File: src/rtl/dxdt_pass_scheduler.sv
// dxdt_pass_scheduler
// Computes Y = D*X*D^T on one shared 8-wide row-times-matrix engine in two passes:
//   pass 0: rows of D against X   -> T buffer (wr_sel=0)
//   pass 1: rows of T against D^T -> Y        (wr_sel=1)
// Optional engine watchdog: define DXDT_TIMEOUT_EN (limit TIMEOUT_CYC cycles in RUN).
// All outputs are registered: they are decoded from the next state at each edge.
module dxdt_pass_scheduler #(
    parameter int ROW_W       = 152,
    parameter int TIMEOUT_CYC = 1023
) (
    input  logic             i_clk,
    input  logic             i_reset,
    input  logic             i_start,
    output logic             o_busy,
    output logic             o_done,
    output logic             o_err,
    output logic             o_rd_req,
    output logic             o_rd_sel,
    output logic [2:0]       o_rd_row,
    input  logic             i_rd_valid,
    input  logic [ROW_W-1:0] i_rd_data,
    output logic             o_eng_rst,
    output logic             o_eng_start,
    output logic             o_eng_bsel,
    output logic [ROW_W-1:0] o_eng_a,
    input  logic             i_eng_done,
    input  logic [ROW_W-1:0] i_eng_y,
    output logic             o_wr_en,
    output logic             o_wr_sel,
    output logic [2:0]       o_wr_row,
    output logic [ROW_W-1:0] o_wr_data
);
    localparam logic [2:0] S_IDLE    = 3'd0;
    localparam logic [2:0] S_FETCH   = 3'd1;
    localparam logic [2:0] S_ENG_RST = 3'd2;
    localparam logic [2:0] S_RUN     = 3'd3;
    localparam logic [2:0] S_WRITE   = 3'd4;
    localparam logic [2:0] S_DONE    = 3'd5;
`ifdef DXDT_TIMEOUT_EN
    localparam logic [2:0] S_ERR     = 3'd6;
`endif

    logic [2:0]       r_state, w_nstate;
    logic [2:0]       r_row, w_nrow;
    logic             r_phase, w_nphase;
    logic             w_fault;
    logic             r_busy, r_done, r_rd_req, r_rd_sel;
    logic [2:0]       r_rd_row, r_wr_row;
    logic             r_eng_rst, r_eng_start, r_eng_bsel;
    logic             r_wr_en, r_wr_sel;
    logic [ROW_W-1:0] r_eng_a, r_wr_data;

`ifdef DXDT_TIMEOUT_EN
    localparam int CW = $clog2(TIMEOUT_CYC + 1);
    logic [CW-1:0] r_cnt;
    logic          r_err;
    logic          w_tmo;

    // The limit is reached on the edge where the count would become TIMEOUT_CYC.
    assign w_tmo   = (r_cnt == CW'(TIMEOUT_CYC - 1));
    assign w_fault = (w_nstate == S_ERR);
    assign o_err   = r_err;

    // Cycles spent in RUN; held at zero elsewhere so each RUN entry starts from 0.
    always_ff @(posedge i_clk) begin
        if (i_reset || r_state != S_RUN) r_cnt <= '0;
        else                             r_cnt <= r_cnt + 1'b1;
    end

    // Sticky timeout flag; cleared by reset or by the next accepted start.
    always_ff @(posedge i_clk) begin
        if (i_reset)                            r_err <= 1'b0;
        else if (r_state == S_IDLE && i_start)  r_err <= 1'b0;
        else if (w_fault)                       r_err <= 1'b1;
    end
`else
    assign w_fault = 1'b0;
    assign o_err   = 1'b0;
`endif

    // Next state plus row/pass counters; rd_valid and eng_done only matter in their own states.
    always_comb begin
        w_nstate = r_state;
        w_nrow   = r_row;
        w_nphase = r_phase;
        case (r_state)
            S_IDLE: begin
                if (i_start) begin
                    w_nrow   = 3'd0;
                    w_nphase = 1'b0;
                    w_nstate = S_FETCH;
                end
            end
            S_FETCH:   if (i_rd_valid) w_nstate = S_ENG_RST;
            S_ENG_RST: w_nstate = S_RUN;
            S_RUN: begin
                if (i_eng_done) w_nstate = S_WRITE;
`ifdef DXDT_TIMEOUT_EN
                else if (w_tmo) w_nstate = S_ERR;
`endif
            end
            S_WRITE: begin
                if (r_row == 3'd7) begin
                    if (r_phase) begin
                        w_nstate = S_DONE;
                    end else begin
                        w_nrow   = 3'd0;
                        w_nphase = 1'b1;
                        w_nstate = S_FETCH;
                    end
                end else begin
                    w_nrow   = r_row + 3'd1;
                    w_nstate = S_FETCH;
                end
            end
            default: w_nstate = S_IDLE;  // DONE, ERR and unused encodings
        endcase
    end

    // State, counters and registered outputs decoded from the upcoming state.
    always_ff @(posedge i_clk) begin
        if (i_reset) begin
            r_state     <= S_IDLE;
            r_row       <= 3'd0;
            r_phase     <= 1'b0;
            r_busy      <= 1'b0;
            r_done      <= 1'b0;
            r_rd_req    <= 1'b0;
            r_rd_sel    <= 1'b0;
            r_rd_row    <= 3'd0;
            r_eng_rst   <= 1'b1;
            r_eng_start <= 1'b0;
            r_eng_bsel  <= 1'b0;
            r_eng_a     <= '0;
            r_wr_en     <= 1'b0;
            r_wr_sel    <= 1'b0;
            r_wr_row    <= 3'd0;
            r_wr_data   <= '0;
        end else begin
            r_state     <= w_nstate;
            r_row       <= w_nrow;
            r_phase     <= w_nphase;
            r_busy      <= (w_nstate != S_IDLE);
            r_done      <= (w_nstate == S_DONE) || w_fault;
            r_eng_rst   <= (w_nstate == S_IDLE) || (w_nstate == S_ENG_RST);
            r_rd_req    <= (w_nstate == S_FETCH);
            r_rd_sel    <= (w_nstate == S_FETCH) && w_nphase;
            r_rd_row    <= (w_nstate == S_FETCH) ? w_nrow : 3'd0;
            r_eng_start <= (w_nstate == S_RUN);
            r_eng_bsel  <= (w_nstate == S_RUN) && w_nphase;
            r_wr_en     <= (w_nstate == S_WRITE);
            r_wr_sel    <= (w_nstate == S_WRITE) && w_nphase;
            r_wr_row    <= (w_nstate == S_WRITE) ? w_nrow : 3'd0;
            // Operand and result rows are cleared on return to IDLE so IDLE drives zeros.
            if (w_nstate == S_IDLE)                     r_eng_a <= '0;
            else if (r_state == S_FETCH && i_rd_valid)  r_eng_a <= i_rd_data;
            if (w_nstate == S_IDLE)                     r_wr_data <= '0;
            else if (r_state == S_RUN && i_eng_done)    r_wr_data <= i_eng_y;
        end
    end

    assign o_busy      = r_busy;
    assign o_done      = r_done;
    assign o_rd_req    = r_rd_req;
    assign o_rd_sel    = r_rd_sel;
    assign o_rd_row    = r_rd_row;
    assign o_eng_rst   = r_eng_rst;
    assign o_eng_start = r_eng_start;
    assign o_eng_bsel  = r_eng_bsel;
    assign o_eng_a     = r_eng_a;
    assign o_wr_en     = r_wr_en;
    assign o_wr_sel    = r_wr_sel;
    assign o_wr_row    = r_wr_row;
    assign o_wr_data   = r_wr_data;
endmodule

File: config.mk
export PLATFORM = ihp-sg13g2
export DESIGN_NAME = dxdt_pass_scheduler
export DESIGN_NICKNAME = d
export VERILOG_FILES = /design/src/rtl/dxdt_pass_scheduler.sv
export SDC_FILE = /design/constraint.sdc
export NUM_CORES = 1
export LEC_CHECK = 0
export BUFFER_PORTS_ARGS = -buffer_cell sg13g2_buf_2
export CAP_MARGIN = 20
export CORE_UTILIZATION = 50
export CTS_CLUSTER_SIZE = 4
export DETAILED_ROUTE_END_ITERATION = 7
export PLACE_DENSITY = 0.92
export SLEW_MARGIN = 20
export SYNTH_ARGS = -nofsm -noshare
export SYNTH_HDL_FRONTEND = slang
export SYNTH_SLANG_ARGS = --single-unit
File: constraint.sdc
create_clock -name i_clk -period 1.1 [get_ports i_clk]
set_input_delay 0.055 -clock i_clk [delete_from_list [all_inputs] [get_ports i_clk]]
set_output_delay 0.055 -clock i_clk [all_outputs]
set_load 0.005 [all_outputs]
==> impl_summary.log, run 1 <==
[metrics] clock-pin slew of the registers on the worst-case setup and hold paths: 20 ps
[metrics] Max Transition Viols Final: 0
[metrics] flip-flop and latch count after synthesis: 326
[metrics] path type of the worst min-delay path: in -> reg
[metrics] vias in the first global route: 18100
[metrics] Critical Path AT: 1590 ps
[metrics] die span in y: 267.7 um
[metrics] Overall Global Routing Usage: 0.2278
[metrics] crit path max-delay cell type: sg13g2_dfrbpq_2
[metrics] Critical path origin: r_state[1]$_SDFF_PP0_
[metrics] average instance area after synthesis: 19.11 um2
[metrics] flip-flop cell with the highest count after synthesis: sg13g2_dfrbpq_1
[metrics] crit-path max FO: 8
[metrics] max-capacitance violation count: 0
[metrics] FMAX: 0.7542 GHz
[metrics] area delta synth->final: 82.77%
[metrics] setup repair after global routing missed its margin: yes
[metrics] failing checks: fanout limit, setup timing
[metrics] endpoints failing setup: 320
[metrics] net total in the final layout: 3218
[metrics] routed wirelength normalized by instance count: 50.74 um
[metrics] Total Wirelength: 148.3 mm
[metrics] leakage power of the design: 0.9651 uW
[metrics] IO Pins: 629
[metrics] setup skew after layout: 16.24 ps
[metrics] setup slack of the most critical reg-to-reg path: -230 ps
[metrics] part of the cycle the worst path needs: 1.205
[metrics] count of yosys warnings during synthesis: 1
[metrics] Max Buffers Root-to-Sink: 3
[metrics] post-synth top area share: 0.5896
[metrics] CP most frequent cell: sg13g2_buf_8
[metrics] number of buffers created by CTS: 99
[metrics] most numerous cell in the Yosys netlist: sg13g2_nand2_1
[metrics] Mapped Area: 27090 um2
[metrics] crit-path cells: nand3b_1 -> buf_1 -> nand2b_1 -> buf_8 -> buf_16 -> buf_8 -> nand2_2 -> a21oi_2
[metrics] share of synthesized area occupied by flip-flops and latches: 0.5896
[metrics] Setup Slack @ Placement: -414.3 ps
[metrics] number of core rows: 61
[metrics] proportion of layout cells with a drive suffix above 1: 0.5106
[metrics] R2R Path Start: r_state[1]$_SDFF_PP0_
[metrics] Clock Sinks: 326
[metrics] Antenna Violating Nets Remaining: 0
[metrics] source-to-sink clock delay at the later pin of the worst-skew pair: 420 ps
[metrics] Max H-tree Level: 4
[metrics] total die area: 71690 um2
[metrics] first-pass iteration count of the detailed router: 5
[metrics] # fillers: 945
[metrics] max-fanout violation count: 1
[metrics] synthesized instance count: 1417
[metrics] Total Neg Setup Slack: -31740 ps
[metrics] Critical Path Sink Type: flop
[metrics] Core ar.: 53570 um2
[metrics] Worst Path Required: 1370 ps
[metrics] cell types occupying the most area after synthesis: sg13g2_dfrbpq_1, sg13g2_nand2_1, sg13g2_a21oi_2, sg13g2_nand2_2, sg13g2_a21oi_1
[metrics] gr ovfl total: 0
[metrics] initial core utilization: 0.5056
[metrics] endpoint of the most critical register-to-register path: o_eng_a[121]$_SDFFE_PP0P_
[metrics] Worst Path Class, Setup: reg -> reg
[metrics] termination of the worst setup path: o_eng_a[121]$_SDFFE_PP0P_
[metrics] number of tapcells: 0
[metrics] DRC marker count from the first detailed-route iteration: 3145
[metrics] top cell type by total area after synthesis: sg13g2_dfrbpq_1
[metrics] worst-case reg-to-reg path depth: 8
[metrics] first-pass GRT wire length: 175.8 mm
[metrics] cell types with the highest counts after synthesis: sg13g2_nand2_1, sg13g2_dfrbpq_1, sg13g2_a21oi_2, sg13g2_a21oi_1, sg13g2_nand2_2
[metrics] number of buffer cells added on primary ports: 627
[metrics] weighted congestion reported at the end of routability-driven placement: 0.6437
[metrics] Worst Setup Start Kind: flop
[metrics] DP HPWL: 63.81 mm
[metrics] result of the run: finished, violations left
[metrics] worst setup margin: -225.8 ps
[metrics] DRC viols: 0
[metrics] relative slew slack: 0.9113
[metrics] width of the die: 267.7 um
[metrics] transition time at the pin with the least slew margin: 222.3 ps
[metrics] total number of vias: 20690
[metrics] maximum number of pins on one net before global-route repair: 17
[metrics] Worst path max stage delay: 220 ps
[metrics] CTS tree: done
[metrics] DR vias/cell: 7.078
[metrics] power per cell area: 837.6 nW/um2
[metrics] final critical-path required period: 1326 ps
[metrics] share of the core filled with cells in the final layout: 0.9241
[metrics] maximum VDD drop: 0.03704 V
[metrics] number of antenna violations at the first check in global routing: 1
[metrics] Root Driver: sg13g2_buf_8
[metrics] number of distinct library cells after synthesis: 35
[metrics] final hold vios: 0
-- flip-flops by register name (all words and copies together) (netlist names), 3 cells and up --
signal,flops
o_eng_a,152
o_wr_data,152
o_rd_row,3
o_wr_row,3
r_row,3
r_state,3
-- stage by stage --
stage          total power [uW]  hold slack, ps  area (um2)  cells
3_5_place_dp              18490           212.2       35980   2459
4_1_cts                   39410           156.9       46480   2889
2_1_floorplan             17600           150.2       29440   1742
6_report                  41460           201.9       49500   2923
5_1_grt                   41780           166.0       49500   2923
3_3_place_gp              18420           205.4       35970   2458
-- routing by layer --
metal	vias up	routed length (um)	GRT usage	part of all wire
Metal1	7556	-	-	-
Metal2	9981	63300	0.5730	0.43
Metal3	2998	48350	0.2631	0.33
Metal4	154	35900	0.1238	0.24
Metal5	-	768	0.00009537	0.0052
-- worst max-delay path: cells and delay by family, from the launching register on --
kind	cells	cell delay (ps)
AO/OA/AOI/OAI	1	100
buffers and inverters	4	460
flip-flops	1	220
AND/OR/NAND/NOR	3	400
-- power breakdown --
part | internal, uW | switching (uW)
registers | 16400 | 150
clock network | 14800 | 6390
logic | 1900 | 1850
total | 33100 | 8390
-- cells by family (layout without fill, tap and decap cells) --
logic type             count (synthesis)  after routing  synth area share
XOR/XNOR                               1              1         0.0005359
AO/OA/AOI/OAI                        319            319            0.1415
multiplexers                           1              1         0.0006699
buffers and inverters                116           1296           0.07107
flip-flops                           326            326            0.5896
other                                  2            328         0.0005359
AND/OR/NAND/NOR                      652            652            0.1960
-- how the worst min path moves through the flow --
stage                        startpoint                          end  slack [ps]  cells past startpoint
after global routing       i_eng_y[114]  o_wr_data[114]$_SDFFE_PP0P_         170                      4
after detailed placement        i_reset            o_done$_SDFF_PP0_         210                      2
after global placement          i_reset          r_row[0]$_SDFF_PP0_         210                      2
after CTS                 i_rd_data[14]     o_eng_a[14]$_SDFFE_PP0P_         160                      4
final                      i_eng_y[129]  o_wr_data[129]$_SDFFE_PP0P_         200                      4
after floorplan           i_rd_data[46]     o_eng_a[46]$_SDFFE_PP0P_         150                      2
-- area by class of cell --
cell class                 count  area [um2]  share of cell area
tie                          327        2373             0.04794
inverter                       6       43.55           0.0008796
multi-input combinational    973       10230              0.2066
sequential                   326       15980              0.3227
clock inverter                 1       7.258           0.0001466
timing repair buffer        1176       15770              0.3185
antenna                        1       5.443           0.0001100
clock buffer                 113        5104              0.1031
-- what timing repair did --
action | CTS | global route
hold buffers | 308 | 0
setup buffers | 8 | 34
resized for setup | 56 | 398
pin swaps | 4 | 116
endpoints found under the setup margin | 287 | 314
hold endpoints to repair | 313 | 0
-- placed cells by master (no fill, tap or decap), drive strengths merged, types with 2 or more instances in the layout --
| cell type | netlist | routed |
|---|---|---|
| buf | 110 | 981 |
| nand2 | 612 | 612 |
| tiehi | 1 | 326 |
| dfrbpq | 326 | 326 |
| a21oi | 310 | 310 |
| dlygate4sd3 | 0 | 308 |
| nor2 | 14 | 14 |
| inv | 6 | 7 |
| nand2b | 6 | 6 |
| nor3 | 6 | 6 |
| o21ai | 4 | 4 |
| nor2b | 3 | 3 |
| nor4 | 3 | 3 |
| or2 | 2 | 2 |
| a21o | 2 | 2 |
| nand4 | 2 | 2 |
| a221oi | 2 | 2 |
(Power assumes the default switching activity.)
==> run 2, diff against run 1 <==
CORE_MARGIN = 20   (was default)
SETUP_SLACK_MARGIN = 0.15   (was default)
==> impl_summary.log, run 2 <==
[metrics] most numerous cell in the Yosys netlist: sg13g2_nand2_1
[metrics] IO Pins: 629
[metrics] cell types with the highest counts after synthesis: sg13g2_nand2_1, sg13g2_dfrbpq_1, sg13g2_a21oi_2, sg13g2_a21oi_1, sg13g2_nand2_2
[metrics] result of the run: stopped before the end
[metrics] flip-flop cell with the highest count after synthesis: sg13g2_dfrbpq_1
[metrics] weighted congestion reported at the end of routability-driven placement: 0.6167
[metrics] Mapped Area: 27090 um2
[metrics] die span in y: 272.7 um
[metrics] hold buffer count at cts: 307
[metrics] Max H-tree Level: 4
[metrics] DP HPWL: 65.43 mm
[metrics] top cell type by total area after synthesis: sg13g2_dfrbpq_1
[metrics] number of core rows: 60
[metrics] number of buffer cells added on primary ports: 627
[metrics] Root Driver: sg13g2_buf_8
[metrics] cell types occupying the most area after synthesis: sg13g2_dfrbpq_1, sg13g2_nand2_1, sg13g2_a21oi_2, sg13g2_nand2_2, sg13g2_a21oi_1
[metrics] number of buffers added for setup after CTS: 58
[metrics] stop err: [ERROR DPL-0033] detailed placement checks failed during check placement.
[metrics] width of the die: 272.7 um
[metrics] instance area after placement: 36010 um2
[metrics] average instance area after synthesis: 19.11 um2
[metrics] count of placed standard cells including taps: 2463
[metrics] count of yosys warnings during synthesis: 1
[metrics] number of buffers created by CTS: 99
[metrics] total of cells resized after clock tree synthesis: 671
[metrics] Max Buffers Root-to-Sink: 3
[metrics] flip-flop and latch count after synthesis: 326
[metrics] share of synthesized area occupied by flip-flops and latches: 0.5896
[metrics] terminating stage of the flow: 4_1_cts
[metrics] synthesized instance count: 1417
[metrics] post-synth top area share: 0.5896
[metrics] number of distinct library cells after synthesis: 35
[metrics] initial core utilization: 0.5140
[metrics] Clock Sinks: 326
==> run 2: cell counts after synthesis <==
Identical to the previous run, type by type.
==> run 2: kinds of logic after synthesis <==
group / count (synthesis) / share of synthesized area
multiplexers: 1 / 0.0006699
AO/OA/AOI/OAI: 319 / 0.1415
XOR/XNOR: 1 / 0.0005359
buffers and inverters: 116 / 0.07107
flip-flops: 326 / 0.5896
AND/OR/NAND/NOR: 652 / 0.1960
other: 2 / 0.0005359
==> run 2: per-stage QoR <==
| stage | setup slack (ps) | util | TNS (ps) |
|---|---|---|---|
| floorplan | 106.9 | - | 0 |
| global placement | -27.19 | 0.6829 | -392.1 |
| detailed placement | -209.8 | 0.6833 | -12190 |
==> run 3, diff against run 2 <==
CORE_UTILIZATION = 40   (was 50)
CTS_CLUSTER_SIZE = default   (was 4)
PLACE_DENSITY = default   (was 0.92)
PLACE_DENSITY_LB_ADDON = 0.15   (was default)
SETUP_SLACK_MARGIN = default   (was 0.15)
==> impl_summary.log, run 3 (synthesized netlist as in run 1, its figures left out) <==
[metrics] result of the run: finished, violations left
[metrics] failing checks: setup timing
[metrics] vias in the first global route: 15100
[metrics] Max H-tree Level: 3
[metrics] Root Driver: sg13g2_buf_8
[metrics] source-to-sink clock delay at the later pin of the worst-skew pair: 340 ps
[metrics] area delta synth->final: 77.98%
[metrics] depth of the critical timing path with buffers and inverters included: 8
[metrics] CTS tree: done
[metrics] Worst Path Class, Setup: reg -> reg
[metrics] Overall Global Routing Usage: 0.1129
[metrics] proportion of layout cells with a drive suffix above 1: 0.5248
[metrics] Setup Slack @ Placement: -312.7 ps
[metrics] initial core utilization: 0.4058
[metrics] worst-case reg-to-reg path depth: 8
[metrics] design area: 48210 um2
[metrics] max-capacitance violation count: 0
[metrics] total die area: 90130 um2
[metrics] Worst Path Required: 1310 ps
[metrics] transition time at the pin with the least slew margin: 279.9 ps
[metrics] clock-pin slew of the registers on the worst-case setup and hold paths: 30 ps
[metrics] maximum VDD drop: 0.02612 V
[metrics] DRC marker count from the first detailed-route iteration: 820
[metrics] Worst Setup Start Kind: flop
[metrics] width of the die: 300.2 um
[metrics] Worst path max stage delay: 220 ps
[metrics] DP HPWL: 61.32 mm
[metrics] Critical Path Sink Type: flop
[metrics] final hold vios: 0
[metrics] endpoints failing setup: 1
[metrics] total area of sequential cells: 15980 um2
[metrics] commonest non-fill, non-tap cell in the layout: sg13g2_buf_2
[metrics] first-pass iteration count of the detailed router: 5
[metrics] Worst Path Buf+Inv: 5
[metrics] crit-path cells: buf_1 -> nand4_1 -> buf_8 -> buf_16 -> buf_16 -> buf_16 -> nand2_2 -> a21oi_2
[metrics] number of buffers created by CTS: 50
[metrics] cell depth of the worst min-delay path: 4
[metrics] number of core rows: 68
[metrics] final critical-path required period: 1103 ps
[metrics] crit path max-delay cell type: sg13g2_dfrbpq_2
[metrics] # fillers: 2625
[metrics] maximum number of pins on one net before global-route repair: 9
[metrics] routed wirelength normalized by instance count: 29.61 um
[metrics] most frequent cells in the layout: sg13g2_buf_2, sg13g2_nand2_2, sg13g2_tiehi
[metrics] FMAX: 0.9069 GHz
[metrics] setup repair after global routing missed its margin: yes
[metrics] weighted congestion reported at the end of routability-driven placement: 0.6218
[metrics] number of buffer cells added on primary ports: 627
[metrics] setup skew after layout: 10.27 ps
[metrics] instance area after placement: 36390 um2
[metrics] CP most frequent cell: sg13g2_buf_16
[metrics] Max Transition Viols Final: 0
[metrics] number of antenna repair diodes: 0
[metrics] family with the most delay on the worst path: buffers and inverters
[metrics] first-pass GRT wire length: 116.0 mm
[metrics] part of the cycle the worst path needs: 1.002
[metrics] share of the core filled with cells in the final layout: 0.7222
[metrics] leakage power of the design: 1.714 uW
[metrics] Core ar.: 66750 um2
[metrics] power per cell area: 629.1 nW/um2
[metrics] IO Pins: 629
[metrics] DR vias/cell: 5.112
[metrics] worst setup margin: -2.653 ps
[metrics] gr ovfl total: 0
[metrics] path type of the worst min-delay path: in -> reg
[metrics] Max Buffers Root-to-Sink: 3
[metrics] DRC viols: 0
[metrics] max-fanout violation count: 0
[metrics] Total Wirelength: 85.37 mm
[metrics] Critical Path AT: 1310 ps
[metrics] Antenna Violating Nets Remaining: 0
[metrics] total number of vias: 14740
[metrics] net total in the final layout: 3186
[metrics] number of tapcells: 0
[metrics] die span in y: 300.2 um
[metrics] Clock Sinks: 326
[metrics] relative slew slack: 0.8884
[metrics] crit-path max FO: 7
[metrics] multi-input logic area: 10490 um2
[metrics] number of antenna violations at the first check in global routing: 0
[run 3: final timing paths]
check	from	end	slack, ps
setup reg to reg	r_state[0]$_SDFF_PP0_	o_wr_data[115]$_SDFFE_PP0P_	-3
setup / recovery	r_state[0]$_SDFF_PP0_	o_wr_data[115]$_SDFFE_PP0P_	-3
hold / removal	i_start	o_rd_row[2]$_SDFF_PP0_	120
hold reg to reg	o_wr_data[106]$_SDFFE_PP0P_	o_wr_data[106]$_SDFFE_PP0P_	290
[run 3: worst min-delay path, stage by stage]
cell and delay, ps:
sg13g2_buf_2 70, sg13g2_nand2b_1 60, sg13g2_nor2_1 80, sg13g2_nor3_1 110
[run 3: per-stage QoR]
| stage | hold slack, ps | cells | total power [uW] | TNS (ps) |
|---|---|---|---|---|
| 2_1_floorplan | 150.2 | 1742 | 17600 | 0 |
| 3_3_place_gp | 212.2 | 2475 | 18550 | -476.2 |
| 3_5_place_dp | 212.2 | 2478 | 18570 | -16740 |
| 4_1_cts | 40.16 | 2857 | 29840 | -68.97 |
| 5_1_grt | 115.9 | 2883 | 31060 | -13930 |
| 6_report | 120.9 | 2883 | 30330 | -2.653 |
[run 3: final cells by class]
type | count | area share
repair buffers | 1193 | 0.3510
tie cells | 327 | 0.04923
inverters | 6 | 0.0009033
clock inverters | 1 | 0.0001506
flip-flops and latches | 326 | 0.3314
clock buffers | 57 | 0.04957
multi-input cells | 973 | 0.2177
[run 3: per-layer routing]
metal / wire, um / track usage / up-vias
Metal1: - / - / 7480
Metal2: 46440 / 0.2834 / 6860
Metal3: 35370 / 0.1738 / 387
Metal4: 3301 / 0.005389 / 10
Metal5: 256 / 0.0008021 / -
[run 3: repair_timing]
action                     CTS  global route
hold endpoints to repair   307             0
pin swaps                    9           113
resized for setup          117           431
setup buffers               14            27
hold buffers               307             0
setup endpoints to repair  303           316
cloned                       0             0
[run 3: power by group]
group	switching (uW)	internal, uW
sequential	98.4	16400
clock	3610	6910
combinational	1380	1980
